===== config.mk =====
export PLATFORM = ihp-sg13g2
export DESIGN_NAME = pc_gen
export DESIGN_NICKNAME = d
export VERILOG_FILES = /design/src/rtl/pc_pkg.sv /design/src/rtl/pc_ras.sv /design/src/rtl/pc_gen.sv
export SDC_FILE = /design/constraint.sdc
export NUM_CORES = 1
export LEC_CHECK = 0
export BUFFER_PORTS_ARGS = -buffer_cell sg13g2_buf_4
export CAP_MARGIN = 20
export CORE_MARGIN = 20
export CORE_UTILIZATION = 55
export DETAILED_ROUTE_END_ITERATION = 8
export PLACE_DENSITY = 0.83
export SLEW_MARGIN = 20
export SYNTH_ARGS = -nofsm -noshare
export SYNTH_HDL_FRONTEND = slang
export SYNTH_SLANG_ARGS = --single-unit

===== constraint.sdc =====
create_clock -name clk -period 1.82 [get_ports clk]
set_input_delay 0.091 -clock clk [delete_from_list [all_inputs] [get_ports clk]]
set_output_delay 0.091 -clock clk [all_outputs]
set_load 0.05 [all_outputs]

===== src/rtl/pc_pkg.sv =====
// pc_pkg: shared types and constants for the program-counter generator.
// Holds the fetch FSM state type, the next-PC source select and the
// default exception vector. The optional return-address stack is enabled
// by defining PC_RAS_EN.
package pc_pkg;

   // Fetch FSM: BOOT for one cycle after reset, RUN normally, HOLD while a
   // redirect target is parked waiting for the fetch to be accepted.
   typedef enum logic [1:0] {
      BOOT = 2'd0,
      RUN  = 2'd1,
      HOLD = 2'd2
   } pc_state_e;

   // Sequential fetch increment (one 32-bit instruction).
   localparam int unsigned PC_INC = 4;

   // Default exception entry address; the top truncates it to WIDTH.
   localparam logic [31:0] PC_EXC_VEC = 32'h0000_0180;

   // Source of the next PC, listed from "no change" up to the
   // highest-priority events.
   typedef enum logic [2:0] {
      SEL_KEEP = 3'd0,  // no advance, PC holds
      SEL_SEQ  = 3'd1,  // PC + 4
      SEL_TGT  = 3'd2,  // jump/branch target taken directly
      SEL_PARK = 3'd3,  // jump/branch target parked in pend_addr
      SEL_PEND = 3'd4,  // parked target released
      SEL_RAS  = 3'd5,  // return address popped from the stack
      SEL_EXC  = 3'd6,  // exception vector
      SEL_ERET = 3'd7   // return from exception
   } pc_sel_e;

endpackage


===== src/rtl/pc_ras.sv =====
// pc_ras: circular return-address stack. A push when full overwrites the
// oldest entry; a pop on an empty stack is ignored. A simultaneous push
// and pop replaces the top entry. Only instantiated when PC_RAS_EN is
// defined.
module pc_ras
   import pc_pkg::*;
#(
   parameter int unsigned WIDTH     = 32,
   parameter int unsigned RAS_DEPTH = 4
) (
   input  logic             clk,
   input  logic             Reset,
   input  logic             push,
   input  logic [WIDTH-1:0] push_data,
   input  logic             pop,
   output logic [WIDTH-1:0] top,
   output logic             empty
);

   localparam int unsigned AW = $clog2(RAS_DEPTH);

   logic [WIDTH-1:0] mem_q [RAS_DEPTH];
   logic [AW-1:0]    wr_ptr_q;   // next slot to write
   logic [AW-1:0]    top_idx;    // most recently written slot
   logic [AW:0]      cnt_q;      // live entries, saturates at RAS_DEPTH

   assign top_idx = wr_ptr_q - 1'b1;
   assign top     = mem_q[top_idx];
   assign empty   = (cnt_q == '0);

   // Stack pointer, occupancy and storage update.
   always_ff @(posedge clk or negedge Reset) begin
      if (!Reset) begin
         wr_ptr_q <= '0;
         cnt_q    <= '0;
         for (int i = 0; i < RAS_DEPTH; i++) mem_q[i] <= '0;
      end else if (push && pop && !empty) begin
         mem_q[top_idx] <= push_data;
      end else if (push) begin
         mem_q[wr_ptr_q] <= push_data;
         wr_ptr_q        <= wr_ptr_q + 1'b1;
         if (cnt_q != (AW+1)'(RAS_DEPTH)) cnt_q <= cnt_q + 1'b1;
      end else if (pop && !empty) begin
         wr_ptr_q <= wr_ptr_q - 1'b1;
         cnt_q    <= cnt_q - 1'b1;
      end
   end

endmodule


===== src/rtl/pc_gen.sv =====
// pc_gen: program-counter generator for the fetch stage.
// Computes the next fetch address from sequential advance, jump/branch
// redirects, exception entry (with EPC capture) and ERET. A redirect that
// arrives while fetch is blocked is parked and released on the next
// accepted fetch. Define PC_RAS_EN to add a return-address stack
// (pc_ras) serving call/ret; without it call/ret are ignored.
//
// Handshake: PC is a fetch request whenever fetch_valid is high. The
// request is accepted (adv) on a rising edge where fetch_valid and
// fetch_ready are high and stall is low; only then does PC advance or take
// a jump/branch target. exc and eret update PC on the next edge
// regardless of the handshake.
module pc_gen
   import pc_pkg::*;
#(
   parameter int unsigned      WIDTH     = 32,
   parameter logic [WIDTH-1:0] RESET_VEC = '0,
   parameter logic [WIDTH-1:0] EXC_VEC   = WIDTH'(PC_EXC_VEC),
   parameter int unsigned      RAS_DEPTH = 4
) (
   input  logic             clk,
   input  logic             Reset,
   input  logic             stall,
   input  logic             br_taken,
   input  logic [WIDTH-1:0] br_target,
   input  logic             jmp,
   input  logic [WIDTH-1:0] jmp_target,
   input  logic             exc,
   input  logic             eret,
   input  logic             call,
   input  logic             ret,
   input  logic             fetch_ready,
   output logic             fetch_valid,
   output logic [WIDTH-1:0] PC,
   output logic [WIDTH-1:0] epc,
   output logic             ras_empty,
   output pc_state_e        state_dbg
);

   // Instruction addresses are word aligned: bits [1:0] always cleared.
   localparam logic [WIDTH-1:0] ALIGN_MASK = ~WIDTH'(3);

   pc_state_e        state_q, state_d;
   pc_sel_e          sel;
   logic [WIDTH-1:0] pc_q, pc_d;
   logic [WIDTH-1:0] epc_q, epc_d;
   logic [WIDTH-1:0] pend_q, pend_d;
   logic             fv_q;
   logic             adv;
   logic             rdr_new;
   logic [WIDTH-1:0] rdr_tgt;
   logic [WIDTH-1:0] pc_inc;
   logic             ras_hit;
   logic [WIDTH-1:0] ras_top;

   assign adv     = fv_q & fetch_ready & ~stall;
   assign rdr_new = jmp | br_taken;
   assign rdr_tgt = (jmp ? jmp_target : br_target) & ALIGN_MASK;
   assign pc_inc  = pc_q + WIDTH'(PC_INC);

`ifdef PC_RAS_EN
   logic             ras_push;
   logic             ras_pop;
   logic             ras_empty_w;
   logic [WIDTH-1:0] ras_top_w;

   // A call pushes its return address whenever the fetch is accepted,
   // except in the cycle an exception or ERET takes over the PC.
   assign ras_push = call & adv & ~exc & ~eret;
   assign ras_pop  = (sel == SEL_RAS);
   assign ras_hit  = ret & ~ras_empty_w;
   assign ras_top  = ras_top_w & ALIGN_MASK;
   assign ras_empty = ras_empty_w;

   pc_ras #(
      .WIDTH     (WIDTH),
      .RAS_DEPTH (RAS_DEPTH)
   ) u_ras (
      .clk       (clk),
      .Reset     (Reset),
      .push      (ras_push),
      .push_data (pc_inc),
      .pop       (ras_pop),
      .top       (ras_top_w),
      .empty     (ras_empty_w)
   );
`else
   logic unused_ras;

   assign unused_ras = call ^ ret ^ (RAS_DEPTH == 0);
   assign ras_hit    = 1'b0;
   assign ras_top    = '0;
   assign ras_empty  = 1'b1;
`endif

   // Pick the next-PC source by priority: exc > eret > jmp/br > parked
   // target > ret > PC+4.
   always_comb begin
      sel = SEL_KEEP;
      if (exc)          sel = SEL_EXC;
      else if (eret)    sel = SEL_ERET;
      else if (rdr_new) sel = adv ? SEL_TGT : SEL_PARK;
      else if (adv) begin
         if (state_q == HOLD) sel = SEL_PEND;
         else if (ras_hit)    sel = SEL_RAS;
         else                 sel = SEL_SEQ;
      end
   end

   // Next state, next PC, EPC capture and parked target.
   always_comb begin
      pc_d    = pc_q;
      epc_d   = epc_q;
      pend_d  = pend_q;
      state_d = (state_q == BOOT) ? RUN : state_q;
      case (sel)
         SEL_EXC: begin
            pc_d    = EXC_VEC & ALIGN_MASK;
            epc_d   = pc_q;
            state_d = RUN;
         end
         SEL_ERET: begin
            pc_d    = epc_q;
            state_d = RUN;
         end
         SEL_TGT: begin
            pc_d    = rdr_tgt;
            state_d = RUN;
         end
         SEL_PARK: begin
            pend_d  = rdr_tgt;
            state_d = HOLD;
         end
         SEL_PEND: begin
            pc_d    = pend_q;
            state_d = RUN;
         end
         SEL_RAS: begin
            pc_d    = ras_top;
            state_d = RUN;
         end
         SEL_SEQ:  pc_d = pc_inc;
         default:  ;
      endcase
   end

   // State and PC registers; fetch_valid is its own flop so it is glitch free.
   always_ff @(posedge clk or negedge Reset) begin
      if (!Reset) begin
         state_q <= BOOT;
         pc_q    <= RESET_VEC;
         epc_q   <= '0;
         pend_q  <= '0;
         fv_q    <= 1'b0;
      end else begin
         state_q <= state_d;
         pc_q    <= pc_d;
         epc_q   <= epc_d;
         pend_q  <= pend_d;
         fv_q    <= (state_d != BOOT);
      end
   end

   assign fetch_valid = fv_q;
   assign PC          = pc_q;
   assign epc         = epc_q;
   assign state_dbg   = state_q;

endmodule


==> impl_metrics.toml <==
[yosys]
synthFlopType = "dfrbpq_1"
yosys-top-cells-count = "97 x dfrbpq_1, 54 x mux2_1, 52 x o21ai_1"
ys_types = 33
syn_inst = 544
synth_area_sq_um = 9550
yosys.area.top_type = "dfrbpq_1"
ys_top_cells_by_area = "dfrbpq_1 50%, mux2_1 10%, o21ai_1 4.9%"
yosys_warnings = 1
yosysSeqAreaShare = 0.498
synth.most_common_cell = "dfrbpq_1"
yosys.area.top_type_share = 0.498
ys_ff_latch = 97
synth.avg_cell_area_sq_um = 17.5

[sta]
drv_fanout = 1
report.final.slew_viol_count = 0
fin_ws_ps = 198
max_freq_mhz = 616
worst_pin_slew_ps = 397
min_period_ps = 1620
rsz0062_at_grt = "no"
tns_ps = 0
slew_headroom = 0.842
min_period_over_period = 0.891
hold_viol = 0
fin_skew_ps = 7.68
setup_violations = 0

[routing]
drt_pass1_iterations = 5
wl_per_cell_microns = 31.3
avgViaCountPerCell = 6.43
drc_errors = 0
routed_wl_microns = 23600
drtIter0Drc = 348
vias = 4836
ant_nets = 0

[hold_path]
hold_depth = 4
min_path_type = "in2reg"

[pwr]
ir_drop_mv = 4.24
power_leakage_nw = 389
power_density_nw_per_um2 = 415

[die]
fp-row-count = 34
core-area_sq_um = 16900
die_area_sq_um = 29500
die_height_microns = 172
nWellTaps = 0
chipWidth_microns = 172
ios = 142
floorplan.initialDensity = 0.565

[setup_path]
critPathArrivalTime_ps = 1830
cp-end-kind = "register"
critPathMaxStageDelay_ps = 330
path_cells = "nand4_1, nor4_2, buf_1, nand4_1, xor2_1, o21ai_1"
reg2reg_depth = 6
required_ps = 2030
timing.critical_path.slowest_stage_cell = "nor4_2"
crit_path_max_fanout = 8
crit_type = "reg2reg"
cp_common_cell = "nand4_1"
worstSetupStartpointType = "register"

[clock_tree]
cts-root-buf = "buf_4"
clkLatencyLatePin_ps = 340
cts_made_buffers = 17
htreeDepth = 4
clock_sinks = 97
cts_tree = "done"
ctsHoldBuffers = 17
cts.path.max_buffers = 2
cts_setup_buffers = 0
clkTransAtPathRegs_ps = 40
ctsResizeCount = 0

[global_routing]
grt_pass1_vias = 5012
antenna_found_initial = 0
track_usage = 0.109
grt_pass1_wl_microns = 36100
grt_max_degree = 17
globalRouteOverflowTotal = 0

[job]
maxCapViolCount = 0

[final_layout]
multi_input_area_sq_um = 4220
diodes = 0
fillers = 732
nNetsFinal = 813
drive_above_1_share = 0.211
syn_to_final_growth_pct = 29.1
regArea_sq_um = 4750

[placement]
gp_congestion = 0.540
portBuffers = 134
pre_cts_slack_ps = 239
hpwl_microns = 18800

[run_status]
status = "finished with violations"
violations = "fanout limit"
[registers in the layout (all words and copies together) (netlist names)]
signal       cells
PC              32
state_dbg        2
epc             32
pend_q          30
fetch_valid      1
[cell usage in the layout, fill, tap and decap left out, types with 26 or more instances in the layout]
cell      netlist  layout
o21ai_1        52      52
nor2_1         30      30
buf_4           4     135
a21oi_1        50      50
mux2_1         54      54
a221oi_1       26      26
inv_1          27      42
dfrbpq_1       97      97
buf_1          26      66
nand2_1        32      32
[through the flow]
stage	power, mW	utilization	instances	area (sq um)	hold slack (ps)
final	5.12	0.729	752	12300	16.0
after global placement	3.84	0.684	702	11600	274
after CTS	5.12	0.728	751	12300	7.18
after floorplan	3.57	-	545	9550	188
after global routing	5.25	0.729	752	12300	6.67
after detailed placement	3.87	0.684	702	11600	279
[logic make-up (layout without fill, tap and decap cells)]
logic type | after synthesis | after routing | share of synthesized area
simple gates | 151 | 151 | 0.144
mux | 55 | 55 | 0.105
other cells | 1 | 2 | 0.000760
xor+xnor | 19 | 19 | 0.0289
buf+inv | 70 | 277 | 0.0597
compound gates | 151 | 151 | 0.164
flops | 97 | 97 | 0.498
[path summary, 6_finish.rpt]
kind / slack, ps / end / startpoint
hold / removal: 20 / pend_q[30] / jmp_target[30]
setup / recovery: 200 / PC[24] / PC[4]
setup reg to reg: 200 / PC[24] / PC[4]
hold reg to reg: 310 / pend_q[30] / pend_q[30]
min in group asynchronous: 330 / PC[1] / Reset
max in group asynchronous: 920 / pend_q[4] / Reset
[power by group]
part	switching [mW]	total, mW	internal (mW)
registers	0.0952	3.20	3.11
logic	0.363	0.670	0.307
clock network	0.557	1.25	0.688
[critical path: cells and delay by family (launching register included)]
| family | cells | cell delay, ps |
|---|---|---|
| flip-flops | 1 | 260 |
| buffers and inverters | 1 | 240 |
| XOR/XNOR | 1 | 140 |
| AND/OR/NAND/NOR | 3 | 780 |
| AO/OA/AOI/OAI | 1 | 80 |
[layer usage]
layer | up-vias | track usage | routed length, microns | share of wire
Metal1 | 2430 | - | - | -
Metal2 | 2233 | 0.275 | 12100 | 0.51
Metal3 | 173 | 0.172 | 10600 | 0.45
Metal4 | 0 | 0.00141 | 890 | 0.038
Metal5 | - | 0 | 0 | 0
[cell type report]
cell class / instances / area share
Tie cell: 2 / 0.00118
Clock buffer: 17 / 0.0318
Inverter: 27 / 0.0119
Sequential cell: 97 / 0.386
Clock inverter: 15 / 0.00663
Timing Repair Buffer: 218 / 0.221
Multi-Input combinational cell: 376 / 0.342
No activity file was read; power rests on OpenSTA's default activity.
